===== config.mk =====
export PLATFORM = asap7
export DESIGN_NAME = alu_seq
export DESIGN_NICKNAME = d
export VERILOG_FILES = /design/src/rtl/alu_seq_pkg.sv /design/src/rtl/alu_seq_mul.sv /design/src/rtl/alu_seq.sv
export SDC_FILE = /design/constraint.sdc
export NUM_CORES = 1
export LEC_CHECK = 0
export BUFFER_PORTS_ARGS = -buffer_cell BUFx2_ASAP7_75t_R
export CAP_MARGIN = 20
export CORE_ASPECT_RATIO = 0.7
export CORE_MARGIN = 1
export CORE_UTILIZATION = 59
export CORNER = TC
export CTS_BUF_LIST = BUFx4_ASAP7_75t_R BUFx8_ASAP7_75t_R
export CTS_CLUSTER_DIAMETER = 50
export CTS_CLUSTER_SIZE = 28
export DETAILED_ROUTE_END_ITERATION = 6
export PLACE_DENSITY = 0.8
export SLEW_MARGIN = 25
export SYNTH_ARGS = -nofsm -noshare
export SYNTH_HDL_FRONTEND = slang
export SYNTH_SLANG_ARGS = --single-unit

===== constraint.sdc =====
# times in ps, capacitances in fF
create_clock -name clk -period 1540 [get_ports clk]
set_input_delay 308 -clock clk [delete_from_list [all_inputs] [get_ports clk]]
set_output_delay 308 -clock clk [all_outputs]
set_load 3 [all_outputs]

===== src/rtl/alu_seq_pkg.sv =====
// Shared types for the sequential ALU: opcodes, FSM states and status flags.
package alu_seq_pkg;

    localparam int unsigned OP_W = 3;

    typedef enum logic [OP_W-1:0] {
        OP_ADD = 3'b000,
        OP_SUB = 3'b001,
        OP_AND = 3'b010,
        OP_OR  = 3'b011,
        OP_XOR = 3'b100,
        OP_SHL = 3'b101,
        OP_SHR = 3'b110,
        OP_MUL = 3'b111
    } alu_op_e;

    typedef enum logic {
        IDLE = 1'b0,
        MUL  = 1'b1
    } alu_state_e;

    typedef struct packed {
        logic n;
        logic z;
        logic c;
        logic v;
    } alu_flags_t;

endpackage


===== src/rtl/alu_seq_mul.sv =====
// Iterative shift-add unsigned multiplier: one partial-product step per i_step cycle.
// The multiplier occupies the low half of the product register and is consumed
// from the LSB while the accumulator grows in the high half.
module alu_seq_mul #(
    parameter int unsigned W = 8
) (
    input  logic           clk,
    input  logic           rst,
    input  logic           i_load,
    input  logic           i_step,
    input  logic [W-1:0]   i_a,
    input  logic [W-1:0]   i_b,
    output logic [2*W-1:0] o_product_c
);

    logic [W-1:0]   r_mcand;
    logic [2*W-1:0] r_prod;
    logic [W:0]     w_sum;
    logic [2*W-1:0] w_prod_step;

    // Add the multiplicand into the high half when the current multiplier bit is set, then shift right.
    always_comb begin
        w_sum       = {1'b0, r_prod[2*W-1:W]} + (r_prod[0] ? {1'b0, r_mcand} : (W+1)'(0));
        w_prod_step = {w_sum, r_prod[W-1:1]};
    end

    // Product value after this cycle's step, so the final product is usable on the last step edge.
    assign o_product_c = i_step ? w_prod_step : r_prod;

    // Operand capture on load, one iteration per step.
    always_ff @(posedge clk) begin
        if (rst) begin
            r_mcand <= '0;
            r_prod  <= '0;
        end else if (i_load) begin
            r_mcand <= i_a;
            r_prod  <= {W'(0), i_b};
        end else if (i_step) begin
            r_prod  <= w_prod_step;
        end
    end

endmodule


===== src/rtl/alu_seq.sv =====
// Registered multi-cycle ALU: single-cycle logic/arith/shift ops and a W-cycle multiply
// behind a start/busy/done handshake; result and flags hold until the next completion.
module alu_seq
    import alu_seq_pkg::*;
#(
    parameter int unsigned W = 8
) (
    input  logic            clk,
    input  logic            rst,
    input  logic            start,
    input  logic [W-1:0]    a,
    input  logic [W-1:0]    b,
    input  logic [OP_W-1:0] op,
    output logic [W-1:0]    result,
    output logic            n_flag,
    output logic            z_flag,
    output logic            c_flag,
    output logic            v_flag,
    output logic            busy,
    output logic            done
);

    localparam int unsigned CW = $clog2(W) + 1;

    alu_state_e     r_state, w_state_nxt;
    logic [CW-1:0]  r_cnt, w_cnt_nxt;
    logic [W-1:0]   r_result, w_result_nxt;
    alu_flags_t     r_flags, w_flags_nxt;
    logic           r_busy, w_busy_nxt;
    logic           r_done, w_done_nxt;

    alu_op_e        w_op;
    logic [W:0]     w_add;
    logic [W:0]     w_sub;
    logic [W:0]     w_shl;
    logic [W:0]     w_shr;
    logic           w_shamt_ok;
    logic [W-1:0]   w_alu_res;
    logic           w_alu_c;
    logic           w_alu_v;
    alu_flags_t     w_alu_flags;

    logic           w_mul_load;
    logic           w_mul_step;
    logic [2*W-1:0] w_product;
    logic           w_mul_hi_nz;

    assign w_op = alu_op_e'(op);

    // Extended-width arithmetic: the extra MSB carries the carry/borrow and the last bit shifted out.
    assign w_add      = {1'b0, a} + {1'b0, b};
    assign w_sub      = {1'b0, a} - {1'b0, b};
    assign w_shl      = {1'b0, a} << b;
    assign w_shr      = {a, 1'b0} >> b;
    assign w_shamt_ok = (b != '0) && (b < W'(W));

    // Single-cycle datapath: result plus carry/overflow for every non-multiply opcode.
    always_comb begin
        w_alu_res = '0;
        w_alu_c   = 1'b0;
        w_alu_v   = 1'b0;
        case (w_op)
            OP_ADD: begin
                w_alu_res = w_add[W-1:0];
                w_alu_c   = w_add[W];
                w_alu_v   = (a[W-1] == b[W-1]) && (w_add[W-1] != a[W-1]);
            end
            OP_SUB: begin
                w_alu_res = w_sub[W-1:0];
                w_alu_c   = ~w_sub[W];
                w_alu_v   = (a[W-1] ^ b[W-1]) & (a[W-1] ^ w_sub[W-1]);
            end
            OP_AND: w_alu_res = a & b;
            OP_OR:  w_alu_res = a | b;
            OP_XOR: w_alu_res = a ^ b;
            OP_SHL: begin
                if (b == '0) begin
                    w_alu_res = a;
                end else if (w_shamt_ok) begin
                    w_alu_res = w_shl[W-1:0];
                    w_alu_c   = w_shl[W];
                end
            end
            OP_SHR: begin
                if (b == '0) begin
                    w_alu_res = a;
                end else if (w_shamt_ok) begin
                    w_alu_res = w_shr[W:1];
                    w_alu_c   = w_shr[0];
                end
            end
            default: begin
                w_alu_res = '0;
            end
        endcase
    end

    assign w_alu_flags = '{n: w_alu_res[W-1], z: (w_alu_res == '0), c: w_alu_c, v: w_alu_v};
    assign w_mul_hi_nz = |w_product[2*W-1:W];

    alu_seq_mul #(
        .W (W)
    ) u_mul (
        .clk         (clk),
        .rst         (rst),
        .i_load      (w_mul_load),
        .i_step      (w_mul_step),
        .i_a         (a),
        .i_b         (b),
        .o_product_c (w_product)
    );

    // Next-state and output decode: accept starts in IDLE, run W multiply iterations in MUL.
    always_comb begin
        w_state_nxt  = r_state;
        w_cnt_nxt    = r_cnt;
        w_result_nxt = r_result;
        w_flags_nxt  = r_flags;
        w_busy_nxt   = 1'b0;
        w_done_nxt   = 1'b0;
        w_mul_load   = 1'b0;
        w_mul_step   = 1'b0;
        case (r_state)
            IDLE: begin
                if (start) begin
                    if (w_op == OP_MUL) begin
                        w_mul_load  = 1'b1;
                        w_cnt_nxt   = '0;
                        w_state_nxt = MUL;
                        w_busy_nxt  = 1'b1;
                    end else begin
                        w_result_nxt = w_alu_res;
                        w_flags_nxt  = w_alu_flags;
                        w_done_nxt   = 1'b1;
                    end
                end
            end
            MUL: begin
                w_mul_step = 1'b1;
                w_cnt_nxt  = r_cnt + CW'(1);
                if (r_cnt == CW'(W - 1)) begin
                    w_state_nxt  = IDLE;
                    w_result_nxt = w_product[W-1:0];
                    w_flags_nxt  = '{n: w_product[W-1], z: (w_product[W-1:0] == '0),
                                     c: w_mul_hi_nz, v: w_mul_hi_nz};
                    w_done_nxt   = 1'b1;
                end else begin
                    w_busy_nxt = 1'b1;
                end
            end
            default: begin
                w_state_nxt = IDLE;
            end
        endcase
    end

    // State, counter and output registers.
    always_ff @(posedge clk) begin
        if (rst) begin
            r_state  <= IDLE;
            r_cnt    <= '0;
            r_result <= '0;
            r_flags  <= '0;
            r_busy   <= 1'b0;
            r_done   <= 1'b0;
        end else begin
            r_state  <= w_state_nxt;
            r_cnt    <= w_cnt_nxt;
            r_result <= w_result_nxt;
            r_flags  <= w_flags_nxt;
            r_busy   <= w_busy_nxt;
            r_done   <= w_done_nxt;
        end
    end

    assign result = r_result;
    assign n_flag = r_flags.n;
    assign z_flag = r_flags.z;
    assign c_flag = r_flags.c;
    assign v_flag = r_flags.v;
    assign busy   = r_busy;
    assign done   = r_done;

endmodule


Yosys cells after proc, flatten, opt, wreduce, memory -nomap -nowiden. Index checks and enable logic that the tools add are counted.

Bitwise logic cells: 8. Shift operators: 2. Add/sub/neg operators: 4. Muxes and demuxes: 35. Magnitude comparators: 1. Equality and inequality tests: 14. Reduce and logical (&&, ||, !) cells: 11.

Operators by type and width (number): $mux W8 (9); $pmux W8 S7 (1); $logic_not A8 Y1 (3); $mux W4 (5); $mux W16 (1); $pmux W4 S2 (2); $pmux W8 S2 (1); $eq A3 B3 Y1 const B (4); $mux W1 (12); $add A8 B8 Y9 (1); $add A8 B9 Y9 (1); $shl A8 B8 Y9 (1); $shr A9 B8 Y9 (1); $sub A8 B8 Y9 (1); $and A8 B8 Y8 (1); $lt A8 B4 Y1 const B (1); $or A8 B8 Y8 (1); $reduce_bool A8 Y1 (1); $reduce_or A8 Y1 (1); $xor A8 B8 Y8 (1); $eq A3 B2 Y1 const B (2); $ne A2 B2 Y1 const B (3); $pmux W1 S2 (3); $add A4 B1 Y4 const B (1); 14 further kinds (17).

Word-level logic and storage cells: 86. Output and inout bits: 14. Register bits after elaboration: 42. Input bits: 22.

Logic depth before layout (Yosys ltp). Gate-level depths: netlist of the first run.

Word-level depth: 9. Gate-level depth with buffers: 17. Gate-level depth less buffers: 16.

Cells and area by module. Synthesis of the first run repeated with hierarchy kept, for this count alone.

Cells, all modules: 603. Area, all modules: 69.095 µm².

By module, submodules not included: alu_seq (seq. area each 4.957 µm², area each 45.475 µm², cells an instance 421, times used 1); alu_seq_mul (seq. area each 6.998 µm², area each 23.620 µm², cells an instance 182, times used 1).

Least setup slack after synthesis of the first run. OpenSTA, ideal clock, no wires.

Kind: in2reg. From: input port a[0]. To: register r_result[6], in the netlist result[6]. Stages: 17. Setup slack: 772.0 ps. Required time: 1519.6 ps. Buffers on the path: 1. Setup time: 20.4 ps. Data arrival time: 747.6 ps. Cells stage by stage: BUFx6f > AND2x4 > FAx1 > INVx1 > MAJx2 > MAJx2 > MAJx2 > MAJx2 > INVx1 > FAx1 > AO22x1 > AO22x1 > AO221x1 > AOI211x1 > OA211x2 > OR3x1 > NAND2x2.

Word-level cells in the longest chain between the ends: 7. Elaborated cells on any way between the ends: 12. Those cells by class: add/sub (2); shift (2); mux (8).

Ends and longest elaborated chain: start: declaration (line alu_seq.sv:11) `input logic [W-1:0] a,`; $shr A9 B8 Y9 or $shl A8 B8 Y9 (tied branches) (line alu_seq.sv:54, alu_seq.sv:53); $mux W8, on equally long branches (line alu_seq.sv:87, alu_seq.sv:79); $mux W8, on equally long branches (line alu_seq.sv:85, alu_seq.sv:77); $pmux W8 S7 * (line alu_seq.sv:62) `case (w_op)`; $mux W8 * (line alu_seq.sv:126) `if (w_op == OP_MUL) begin`; $mux W8 * (line alu_seq.sv:125) `if (start) begin`; $pmux W8 S2 * (line alu_seq.sv:123) `case (r_state)`; end signal: assignment (line alu_seq.sv:169) `r_result <= w_result_nxt;`; end: declaration (line alu_seq.sv:27) `logic [W-1:0] r_result, w_result_nxt;`.

Mark *: on every way between the ends. The rest lies on a longest branch, timed or not. The select of a mux whose other input is x is not followed. A chain may end at the register's enable or synchronous reset.

Final worst setup path of the first run.
From: input port b[0]. To: register r_result[6], in the netlist result[6].

Word-level cells in the longest chain between the ends: 8. Elaborated cells on any way between the ends: 16. Those cells by class: add/sub (2); order compare (1); shift (2); mux (8); reduce/logical (3).

Ends and longest elaborated chain: start: declaration (line alu_seq.sv:12) `input logic [W-1:0] b,`; $lt A8 B4 Y1 or $reduce_bool A8 Y1 (tied branches) (line alu_seq.sv:55) `assign w_shamt_ok = (b != '0) && (b < W'(W));`; $logic_and A1 B1 Y1 (line alu_seq.sv:55); $mux W8, on equally long branches (line alu_seq.sv:87, alu_seq.sv:79); $mux W8, on equally long branches (line alu_seq.sv:85, alu_seq.sv:77); $pmux W8 S7 * (line alu_seq.sv:62); $mux W8 * (line alu_seq.sv:126); $mux W8 * (line alu_seq.sv:125); $pmux W8 S2 * (line alu_seq.sv:123).

Marked as above.

==> results.py, run 1 <==
metrics = {
    "setup_path": {
        "end_kind": "register",
        "crit_chain": "BUFx2 -> AND2x4 -> FAx1 -> INVx1 -> MAJx2 -> MAJx2 -> MAJx2 -> MAJx2 -> INVx1 -> FAx1 -> AO22x1 -> AO22x1 -> AO221x1 -> AOI211x1 -> OA211x2 -> OR3x1 -> NAND2x2",
        "crit_type": "in2reg",
        "ff2ff_setup_slack_ps": 970,
        "worstPathMaxFanout": 17,
        "critPathSlowestCell": "FAx1",
        "crit_path_frequent_cell": "MAJx2",
        "critPathLaunchType": "primary input",
        "path_buf_inv": 3,
        "critPathArrivalTime_ps": 829,
        "cp_data_required_time_ps": 1586,
        "critPathTopFamily": "adder cells",
        "rr_endpoint": "v_flag",
        "reg2reg_from": "u_mul.r_prod[0]",
        "slowest_delay_ps": 74,
        "r2r_cells": 15,
    },
    "synthesis": {
        "ys_ff_latch": 41,
        "synth_warnings": 1,
        "synth_area_leader_cell": "DFFHQNx1",
        "ys_types": 45,
        "ys_seq_area_share_pct": 19.5,
        "netlist_area_sq_um": 61.3,
        "synth.most_common_cell": "INVx1",
        "avgSynthCellArea_sq_um": 0.116,
        "synth_ff_type": "DFFHQNx1",
        "synth.area.top_cells": "DFFHQNx1, OA211x2, NAND2x1, AO21x1, OA21x2",
        "postSynthCellCount": 529,
        "synth_nets": 561,
        "async_reset_ff_share_pct": 0,
        "synth_top_area_share_pct": 19.5,
        "yosys-top-cells-count": "INVx1, DFFHQNx1, NAND2x1",
    },
    "die": {
        "die_w_um": 14.2,
        "dieHeight_um": 10.5,
        "io_pins": 36,
        "rows": 31,
        "initial_utilization_pct": 60.3,
        "core_sq_um": 102,
        "die-area_sq_um": 149,
    },
    "sta": {
        "skew_ps": 3.02,
        "max_clock_freq_mhz": 1280,
        "worst_slew_pin_slew_ps": 170,
        "totalNegativeSetupSlack_ps": 0,
        "rsz0062_at_grt": "false",
        "slew_headroom_pct": 46.9,
        "drv_slew": 0,
        "timing.final.crit_period_ps": 783,
        "hold_viol": 0,
        "setup_viol": 0,
        "period_share_pct": 50.9,
    },
    "detailed_routing": {
        "vias_per_cell": 8.37,
        "avgRoutedWirePerCell_um": 2.28,
        "drt_iter0_drc": 138,
        "first_pass_iters": 4,
        "antenna_left": 0,
        "wl_um": 1350,
        "drc_errors": 0,
        "via_count": 4962,
    },
    "power": {
        "pwr_density_cell_nw_per_um2": 1320,
        "switching_power_mw": 0.0290,
        "switching_share_pct": 35.0,
        "comb_power_share_pct": 35.9,
        "intPower_mw": 0.0537,
        "seq_power_share_pct": 41.6,
        "leakage_nw": 55.1,
        "clkPwrFrac_pct": 22.5,
        "ir_drop_uv": 516,
    },
    "clock_network": {
        "cts_tree": "built",
        "cts_sinks": 41,
        "holdBufCountCts": 0,
        "clkLatencyLatePin_ps": 58,
        "ctsHtreeMaxLevel": 2,
        "cts_max_path_buffers": 2,
        "cts_root_buf": "BUFx4",
        "postCtsSetupBuffers": 0,
        "cts_resized": 0,
        "cts_made_buffers": 5,
        "clk_pin_slew_worst_paths_ps": 26,
    },
    "hold_path": {
        "holdCritStartpoint": "c_flag",
        "hold_depth": 1,
        "min_to": "c_flag",
        "hold_class": "reg2reg",
    },
    "status": {
        "status": "completed",
    },
    "layout": {
        "fin_nets": 562,
        "antenna_cells": 0,
        "final_layout_size_suffix_gt1_share_pct": 38.4,
        "area_growth_pct": 2.24,
        "fin_area_sq_um": 62.7,
    },
    "place": {
        "dp_hpwl_um": 1060,
        "place_congestion": 0.661,
        "placed_area_sq_um": 61.9,
        "portBuffers": 35,
    },
    "global_route": {
        "grt_first_pass_wirelength_um": 2140,
        "grt-ovfl-total": 0,
        "grt_usage_pct": 11.2,
        "grt_max_degree": 32,
        "grt_pass1_vias": 4350,
    },
    "run": {
        "cap_viol_max_count": 0,
    },
}
-- metrics by stage --
| step | setup slack (ps) | hold slack [ps] | std cells | util [%] | power, mW |
|---|---|---|---|---|---|
| finish | 757 | 62.0 | 593 | 61.6 | 0.0828 |
| global route | 745 | 62.9 | 593 | 61.6 | 0.0851 |
| CTS | 765 | 61.9 | 593 | 61.6 | 0.0827 |
| detailed placement | 698 | 62.2 | 585 | 60.8 | 0.0652 |
| global placement | 712 | 61.1 | 585 | 60.8 | 0.0650 |
| floorplan | 772 | 59.0 | 529 | - | 0.0621 |
-- worst max path at each step --
stage	startpoint	end	depth (start not counted)
floorplan	a[0]	result[6]	17
global placement	b[0]	result[6]	17
detailed placement	b[0]	result[6]	17
CTS	b[0]	result[6]	17
global route	b[0]	result[6]	17
finish	b[0]	result[6]	17
-- metal layers --
| metal | track usage [%] | share of wire, % | wire length [um] |
|---|---|---|---|
| M7 | 0 | 0 | 0 |
| M3 | 18.8 | 42 | 575 |
| M5 | 1.90 | 1.8 | 24 |
| M6 | 0 | 0 | 0 |
| M4 | 4.05 | 18 | 246 |
| M2 | 30.1 | 37 | 507 |
-- state kept, by name, summed over array words and instances, names as in the netlist --
register and count:
busy 1, c_flag 1, done 1, r_cnt 4, result 8, u_mul.r_mcand 8, u_mul.r_prod 16, v_flag 1
z_flag 1
-- layout make-up --
type	count	area, sq um
inverters	55	2.51
fillers	554	39.0
repair buffers	37	2.73
well taps	62	1.81
multi-input cells	390	42.9
clock buffers	5	0.510
clock inverters	3	0.262
flip-flops and latches	41	12.0
-- power by group through the flow --
| stage | sequential (mW) | combinational, mW | clock (mW) |
|---|---|---|---|
| 3_3_place_gp | 0.0358 | 0.0292 | 0 |
| 3_5_place_dp | 0.0358 | 0.0294 | 0 |
| 4_1_cts | 0.0345 | 0.0295 | 0.0187 |
| 6_report | 0.0345 | 0.0297 | 0.0186 |
| 5_1_grt | 0.0346 | 0.0308 | 0.0197 |
| 2_1_floorplan | 0.0356 | 0.0265 | 0 |
-- cells in the final DEF (no fill, tap or decap), types with 7 or more instances in the layout --
cell type | synthesis | layout
AND4x1 | 10 | 10
OA21x2 | 28 | 28
NAND2x1 | 41 | 41
OAI21x1 | 9 | 9
OA211x2 | 36 | 36
OR2x2 | 13 | 13
NOR2x1 | 23 | 23
AND2x2 | 27 | 27
XOR2x2 | 8 | 8
AO221x1 | 10 | 10
DFFHQNx1 | 41 | 41
MAJx2 | 18 | 18
FAx1 | 10 | 10
XNOR2x2 | 10 | 10
BUFx2 | 30 | 35
INVx2 | 7 | 7
INVx1 | 48 | 48
AND3x1 | 23 | 23
OR3x1 | 27 | 27
AO21x1 | 39 | 39
AO22x1 | 10 | 10
-- cells by family after synthesis --
logic type / synth area share, %
AO/OA/AOI/OAI: 29.3
flip-flops: 19.5
XOR/XNOR: 5.00
AND/OR/NAND/NOR: 28.5
buffers and inverters: 10.5
adder cells (fa/ha/maj): 7.19
Note: power is estimated with default switching activity, not from simulation.
==> run 2, diff against run 1 <==
--- a/config.mk
+++ b/config.mk
@@ -5,17 +5,18 @@
 export SDC_FILE = /design/constraint.sdc
 export NUM_CORES = 1
 export LEC_CHECK = 0
+export ABC_AREA = 1
 export BUFFER_PORTS_ARGS = -buffer_cell BUFx2_ASAP7_75t_R
 export CAP_MARGIN = 20
 export CORE_ASPECT_RATIO = 0.7
 export CORE_MARGIN = 1
-export CORE_UTILIZATION = 59
+export CORE_UTILIZATION = 57
 export CORNER = TC
 export CTS_BUF_LIST = BUFx4_ASAP7_75t_R BUFx8_ASAP7_75t_R
 export CTS_CLUSTER_DIAMETER = 50
 export CTS_CLUSTER_SIZE = 28
 export DETAILED_ROUTE_END_ITERATION = 6
-export PLACE_DENSITY = 0.8
+export PLACE_DENSITY = 0.81
 export SLEW_MARGIN = 25
 export SYNTH_ARGS = -nofsm -noshare
 export SYNTH_HDL_FRONTEND = slang
==> constraint.sdc (replaced) <==
# times in ps, capacitances in fF
create_clock -name clk -period 650 [get_ports clk]
set_input_delay 130 -clock clk [delete_from_list [all_inputs] [get_ports clk]]
set_output_delay 130 -clock clk [all_outputs]
set_load 3 [all_outputs]
==> run 2 against run 1 <==
  * Sequential share of layout area down 1.9 points
  * Via count up 3.4%
  * Critical path type is now reg2reg
  * Die area up 11%
  * Clock power up 140%
  * Clock-buffer cell count unchanged
==> results.py, run 2 <==
metrics = {
    "setup_path": {
        "ff2ff_setup_slack_ps": 117,
        "r2r_cells": 16,
        "critPathArrivalTime_ps": 579,
        "cp_data_required_time_ps": 696,
        "crit_type": "reg2reg",
        "slowest_delay_ps": 104,
        "critPathLaunchType": "register",
        "worstPathMaxFanout": 11,
        "end_kind": "register",
        "crit_chain": "INVx1 -> AND3x1 -> FAx1 -> INVx1 -> MAJx2 -> AO21x1 -> AOI21x1 -> FAx1 -> NOR2x1 -> AO21x1 -> AND3x1 -> AND2x2 -> AND3x1 -> NAND3x1 -> AOI21x1 -> AOI21x1",
        "critPathSlowestCell": "DFFHQNx1",
    },
    "synthesis": {
        "synth_top_area_share_pct": 17.8,
        "synth.most_common_cell": "NOR2x1",
        "netlist_area_sq_um": 67.3,
        "async_reset_ff_share_pct": 0,
        "yosys-top-cells-count": "NOR2x1, NAND2x1, INVx1",
        "synth_ff_type": "DFFHQNx1",
        "ys_seq_area_share_pct": 17.8,
        "ys_types": 43,
        "synth_nets": 635,
        "postSynthCellCount": 603,
        "avgSynthCellArea_sq_um": 0.112,
        "synth_area_leader_cell": "DFFHQNx1",
        "synth.area.top_cells": "DFFHQNx1, NOR2x1, NAND2x1, AOI21x1, OAI21x1",
        "ys_ff_latch": 41,
        "synth_warnings": 1,
    },
    "global_route": {
        "grt-ovfl-total": 0,
        "grt_max_degree": 25,
        "grt_pass1_vias": 4627,
        "grt_usage_pct": 10.3,
        "grt_first_pass_wirelength_um": 2230,
    },
    "layout": {
        "fin_nets": 648,
        "largest_register_ffs": 16,
        "layout_commonest_cell": "NOR2x1",
        "filler_cell_count": 629,
        "layout_common_cells": "NOR2x1, NAND2x1, INVx1",
        "area_growth_pct": 3.23,
        "regMostFlops": "u_mul.r_prod",
        "final_layout_size_suffix_gt1_share_pct": 24.3,
        "antenna_cells": 0,
        "postLayoutCoreUtil_pct": 60.2,
    },
    "clock_network": {
        "ctsHtreeMaxLevel": 2,
        "cts_max_path_buffers": 2,
        "cts_resized": 0,
        "clkLatencyLatePin_ps": 58,
        "cts_tree": "built",
        "cts_made_buffers": 5,
        "clk_pin_slew_worst_paths_ps": 26,
        "postCtsSetupBuffers": 0,
        "cts_root_buf": "BUFx4",
        "holdBufCountCts": 0,
        "cts_sinks": 41,
    },
    "sta": {
        "timing.final.crit_period_ps": 533,
        "period_share_pct": 82.0,
        "setup_viol": 0,
        "totalNegativeSetupSlack_ps": 0,
        "drv_slew": 0,
        "max_clock_freq_mhz": 1880,
        "worst_slew_pin_slew_ps": 169,
        "holdWs_ps": 53.7,
        "slew_headroom_pct": 47.1,
        "rsz0062_at_grt": "false",
        "hold_viol": 0,
        "skew_ps": 3.59,
    },
    "place": {
        "portBuffers": 35,
        "place_congestion": 0.574,
        "dp_hpwl_um": 1180,
    },
    "run": {
        "cap_viol_max_count": 0,
    },
    "hold_path": {
        "hold_class": "reg2reg",
        "hold_depth": 1,
    },
    "status": {
        "status": "completed",
    },
    "detailed_routing": {
        "drt_iter0_drc": 102,
        "antenna_left": 0,
        "wl_um": 1400,
        "vias_per_cell": 7.51,
        "via_count": 5132,
        "avgRoutedWirePerCell_um": 2.04,
        "drc_errors": 0,
        "first_pass_iters": 4,
    },
    "power": {
        "ir_drop_uv": 1060,
        "leakage_nw": 56.9,
        "pwr_density_cell_nw_per_um2": 2960,
    },
    "die": {
        "rows": 33,
        "dieHeight_um": 11.1,
        "io_pins": 36,
        "die-area_sq_um": 166,
        "initial_utilization_pct": 58.3,
        "die_w_um": 15.0,
        "core_sq_um": 115,
    },
}
run 2: changes by cell type in the layout (fill, tap and decap cells not counted), moves of 20 or more:
cell	change
NOR2x1	+56
AOI21x1	+43
OA211x2	-33
NAND2x1	+29
OAI21x1	+26
INVx1	+20
run 2: path summary, 6_finish.rpt:
kind / from / to
max: u_mul.r_prod[0] / v_flag
min reg2reg: u_mul.r_mcand[7] / u_mul.r_mcand[7]
max reg2reg: u_mul.r_prod[0] / v_flag
min: u_mul.r_mcand[7] / u_mul.r_mcand[7]
run 2: stage by stage:
stage	worst slack (ps)	cells	power (mW)	instance area, sq um
floorplan	121	603	0.156	67.3
global placement	86.8	675	0.164	68.7
detailed placement	80.3	675	0.165	68.7
CTS	119	683	0.206	69.5
global route	94.4	683	0.212	69.5
finish	117	683	0.206	69.5
run 2: cells by family after synthesis:
family | Yosys count | share of synthesized area (%)
compound gates | 176 | 28.5
xor+xnor | 8 | 1.91
fa+ha+maj | 12 | 3.42
buf+inv | 115 | 10.9
flops | 41 | 17.8
simple gates | 251 | 37.5
run 2: final cells by class:
class                   count  area [sq um]  share of cell area, %
clock buffers               5         0.510                  0.734
clock inverters             3         0.262                  0.378
inverters                  82          3.91                   5.62
multi-input cells         447          48.0                   69.1
flip-flops and latches     41          12.0                   17.2
well taps                  66          1.92                   2.77
repair buffers             39          2.90                   4.17
run 2: layer usage:
layer | routed length (um) | vias up | GRT usage (%)
M6 | 1 | 0 | 0
M2 | 525 | 2739 | 26.3
M4 | 215 | 24 | 3.05
M5 | 25 | 2 | 1.56
M1 | - | 1960 | -
M3 | 629 | 407 | 19.1
M7 | 0 | - | 0
run 2: report_power, final:
group	internal (mW)	switching [mW]	total [mW]
Sequential	0.0793	0.00232	0.0816
Combinational	0.0298	0.0503	0.0802
Clock	0.0164	0.0279	0.0442
Total	0.125	0.0805	0.206
run 2: critical path, delay by kind of cell, from the launching register on:
| kind | cells | cell delay (ps) |
|---|---|---|
| and+or+nand+nor | 6 | 123 |
| AOI/OAI and AO/OA | 5 | 120 |
| adders and majority gates | 3 | 112 |
| DFF | 1 | 104 |
| buffers and inverters | 2 | 58 |
==> run 3, diff against run 2 <==
--- a/config.mk
+++ b/config.mk
@@ -10,13 +10,13 @@
 export CAP_MARGIN = 20
 export CORE_ASPECT_RATIO = 0.7
 export CORE_MARGIN = 1
-export CORE_UTILIZATION = 57
+export CORE_UTILIZATION = 59
 export CORNER = TC
 export CTS_BUF_LIST = BUFx4_ASAP7_75t_R BUFx8_ASAP7_75t_R
 export CTS_CLUSTER_DIAMETER = 50
 export CTS_CLUSTER_SIZE = 28
 export DETAILED_ROUTE_END_ITERATION = 6
-export PLACE_DENSITY = 0.81
+export PLACE_DENSITY = 0.8
 export SLEW_MARGIN = 25
 export SYNTH_ARGS = -nofsm -noshare
 export SYNTH_HDL_FRONTEND = slang
==> constraint.sdc (replaced) <==
# times in ps, capacitances in fF
create_clock -name clk -period 505 [get_ports clk]
set_input_delay 101 -clock clk [delete_from_list [all_inputs] [get_ports clk]]
set_output_delay 101 -clock clk [all_outputs]
set_load 3 [all_outputs]
==> run 3 against run 2 <==
  * Clock skew down 0.27 ps
  * Cell count up 2.0%
  * Sequential share of layout area down 0.33 points
  * Clock-buffer cell count unchanged
  * Via count up 0.23%
  * Utilization up 4.4 points
  * Sequential cell count unchanged
  * Combinational power up 33%
  * Sequential power up 29%
  * Critical path type unchanged
  * Highest routed layer is now M5
  * Clock power up 28%
  * First-iteration DRC count up 12%
  * Critical endpoint is now c_flag
==> results.py, run 3 (synthesized netlist as in run 2, its figures left out) <==
metrics = {
    "global_route": {
        "use_m3_pct": 19.6,
        "grt_pass1_vias": 4687,
        "grt-ovfl-total": 0,
        "grt_first_pass_wirelength_um": 2290,
        "grt_use_m2_pct": 28.9,
        "grt_use_m4_pct": 3.72,
        "grt_max_degree": 24,
        "grt.busiest_layer": "M2",
        "grt_usage_pct": 11.0,
    },
    "detailed_routing": {
        "vias_per_cell": 7.38,
        "antenna_left": 0,
        "via_count": 5144,
        "wl_um": 1430,
        "first_pass_iters": 4,
        "drt_iter0_drc": 114,
        "drc_errors": 0,
        "avgRoutedWirePerCell_um": 2.05,
    },
    "layout": {
        "fin_nets": 664,
        "layout_common_cells": "NOR2x1, NAND2x1, INVx1",
        "layout_commonest_cell": "NOR2x1",
        "area_growth_pct": 5.22,
        "postLayoutCoreUtil_pct": 64.6,
        "multi_input_area_sq_um": 48.0,
        "regMostFlops": "u_mul.r_prod",
        "regArea_sq_um": 12.0,
        "filler_cell_count": 598,
        "final_layout_size_suffix_gt1_share_pct": 26.2,
        "antenna_cells": 0,
        "largest_register_ffs": 16,
    },
    "run": {
        "cap_viol_max_count": 0,
    },
    "clock_network": {
        "cts_root_buf": "BUFx4",
        "clkLatencyLatePin_ps": 58,
        "cts_tree": "built",
        "cts_max_path_buffers": 2,
        "cts_resized": 0,
        "ctsHtreeMaxLevel": 2,
        "cts_sinks": 41,
        "holdBufCountCts": 0,
        "postCtsSetupBuffers": 0,
        "clk_pin_slew_worst_paths_ps": 25,
        "cts_made_buffers": 5,
    },
    "hold_path": {
        "min_to": "u_mul.r_mcand[7]",
        "hold_class": "reg2reg",
        "holdCritStartpoint": "u_mul.r_mcand[7]",
        "hold_depth": 1,
    },
    "power": {
        "p_total_mw": 0.268,
        "clkPwrFrac_pct": 21.1,
        "leakage_nw": 58.7,
        "intPower_mw": 0.164,
        "ir_drop_uv": 1550,
        "switching_share_pct": 38.8,
        "switching_power_mw": 0.104,
        "pwr_density_cell_nw_per_um2": 3780,
        "comb_power_share_pct": 39.9,
        "seq_power_share_pct": 39.0,
    },
    "setup_path": {
        "end_kind": "register",
        "cp_data_required_time_ps": 559,
        "r2r_cells": 16,
        "critPathLaunchType": "register",
        "crit_type": "reg2reg",
        "path_buf_inv": 2,
        "ff2ff_setup_slack_ps": 26,
        "worstPathMaxFanout": 3,
        "reg2reg_from": "u_mul.r_prod[0]",
        "crit_chain": "INVx1 -> AND3x1 -> FAx1 -> INVx1 -> MAJx2 -> AO21x1 -> AOI21x1 -> FAx1 -> NOR2x1 -> AO21x1 -> AND3x1 -> AND2x2 -> AND3x1 -> NAND3x1 -> AOI21x1 -> AOI21x1",
        "rr_endpoint": "c_flag",
        "critPathTopFamily": "simple AND/OR/NAND/NOR gates",
        "slowest_delay_ps": 64,
        "critPathSlowestCell": "FAx1",
        "critPathArrivalTime_ps": 534,
    },
    "sta": {
        "skew_ps": 3.33,
        "slew_headroom_pct": 53.0,
        "rsz0062_at_grt": "false",
        "hold_viol": 0,
        "fin_ws_ps": 25.6,
        "drv_slew": 0,
        "worst_slew_pin_slew_ps": 150,
        "timing.final.crit_period_ps": 479,
        "max_clock_freq_mhz": 2090,
        "setup_viol": 0,
        "period_share_pct": 94.9,
        "totalNegativeSetupSlack_ps": 0,
        "holdWs_ps": 53.9,
    },
    "die": {
        "dieHeight_um": 10.9,
        "io_pins": 36,
        "rows": 32,
        "core_sq_um": 110,
        "initial_utilization_pct": 61.4,
        "die-area_sq_um": 162,
        "die_w_um": 14.8,
    },
    "place": {
        "dp_hpwl_um": 1190,
        "place_congestion": 0.598,
        "dp_slack_ps": 1.98,
        "portBuffers": 35,
    },
    "status": {
        "status": "completed",
    },
}
## run 3: changes by cell type in the layout (fill, tap and decap cells not counted)
cell and delta:
INVx3 -1, INVx6 -1, BUFx3 +16, INVx5 +1, INVx4 +1
## run 3: how the worst max path moves through the flow
| stage | start | end | slack, ps | cells after the start |
|---|---|---|---|---|
| after CTS | u_mul.r_prod[0] | v_flag | 31 | 16 |
| after global routing | u_mul.r_prod[0] | c_flag | 10 | 16 |
| after global placement | b[0] | z_flag | 12 | 18 |
| final | u_mul.r_prod[0] | c_flag | 26 | 16 |
| after detailed placement | b[0] | z_flag | 2 | 18 |
| after floorplan | b[0] | z_flag | 5 | 18 |
## run 3: per-layer routing
metal	wire, um	vias to the layer above
M1	-	1992
M2	535	2755
M3	637	368
M4	226	29
M5	28	0
M6	0	0
M7	0	-
## run 3: cell type report
class	count	area share (%)
multi-input cells	447	67.8
flip-flops and latches	41	16.9
repair buffers	55	6.07
inverters	82	5.52
well taps	64	2.63
clock buffers	5	0.720
clock inverters	3	0.370
## run 3: worst reg2reg max path, stage by stage, from the launching register on
cell and delay, ps:
DFFHQNx1 63, INVx1 23, AND3x1 37, FAx1 22, INVx1 24, MAJx2 28
AO21x1 28, AOI21x1 25, FAx1 65, NOR2x1 17, AO21x1 23, AND3x1 26
AND2x2 19, AND3x1 28, NAND3x1 15, AOI21x1 22, AOI21x1 14
## run 3: power by group through the flow
| stage | Clock [mW] | Sequential, mW | Combinational, mW |
|---|---|---|---|
| global placement | 0 | 0.109 | 0.105 |
| global route | 0.0602 | 0.105 | 0.111 |
| detailed placement | 0 | 0.109 | 0.106 |
| CTS | 0.0570 | 0.105 | 0.107 |
| floorplan | 0 | 0.108 | 0.0918 |
| finish | 0.0564 | 0.105 | 0.107 |
## run 3: metrics by stage
stage | area, sq um | std cells
2_1_floorplan | 67.3 | 603
3_5_place_dp | 70.1 | 689
3_3_place_gp | 70.1 | 689
5_1_grt | 70.8 | 697
6_report | 70.8 | 697
4_1_cts | 70.8 | 697
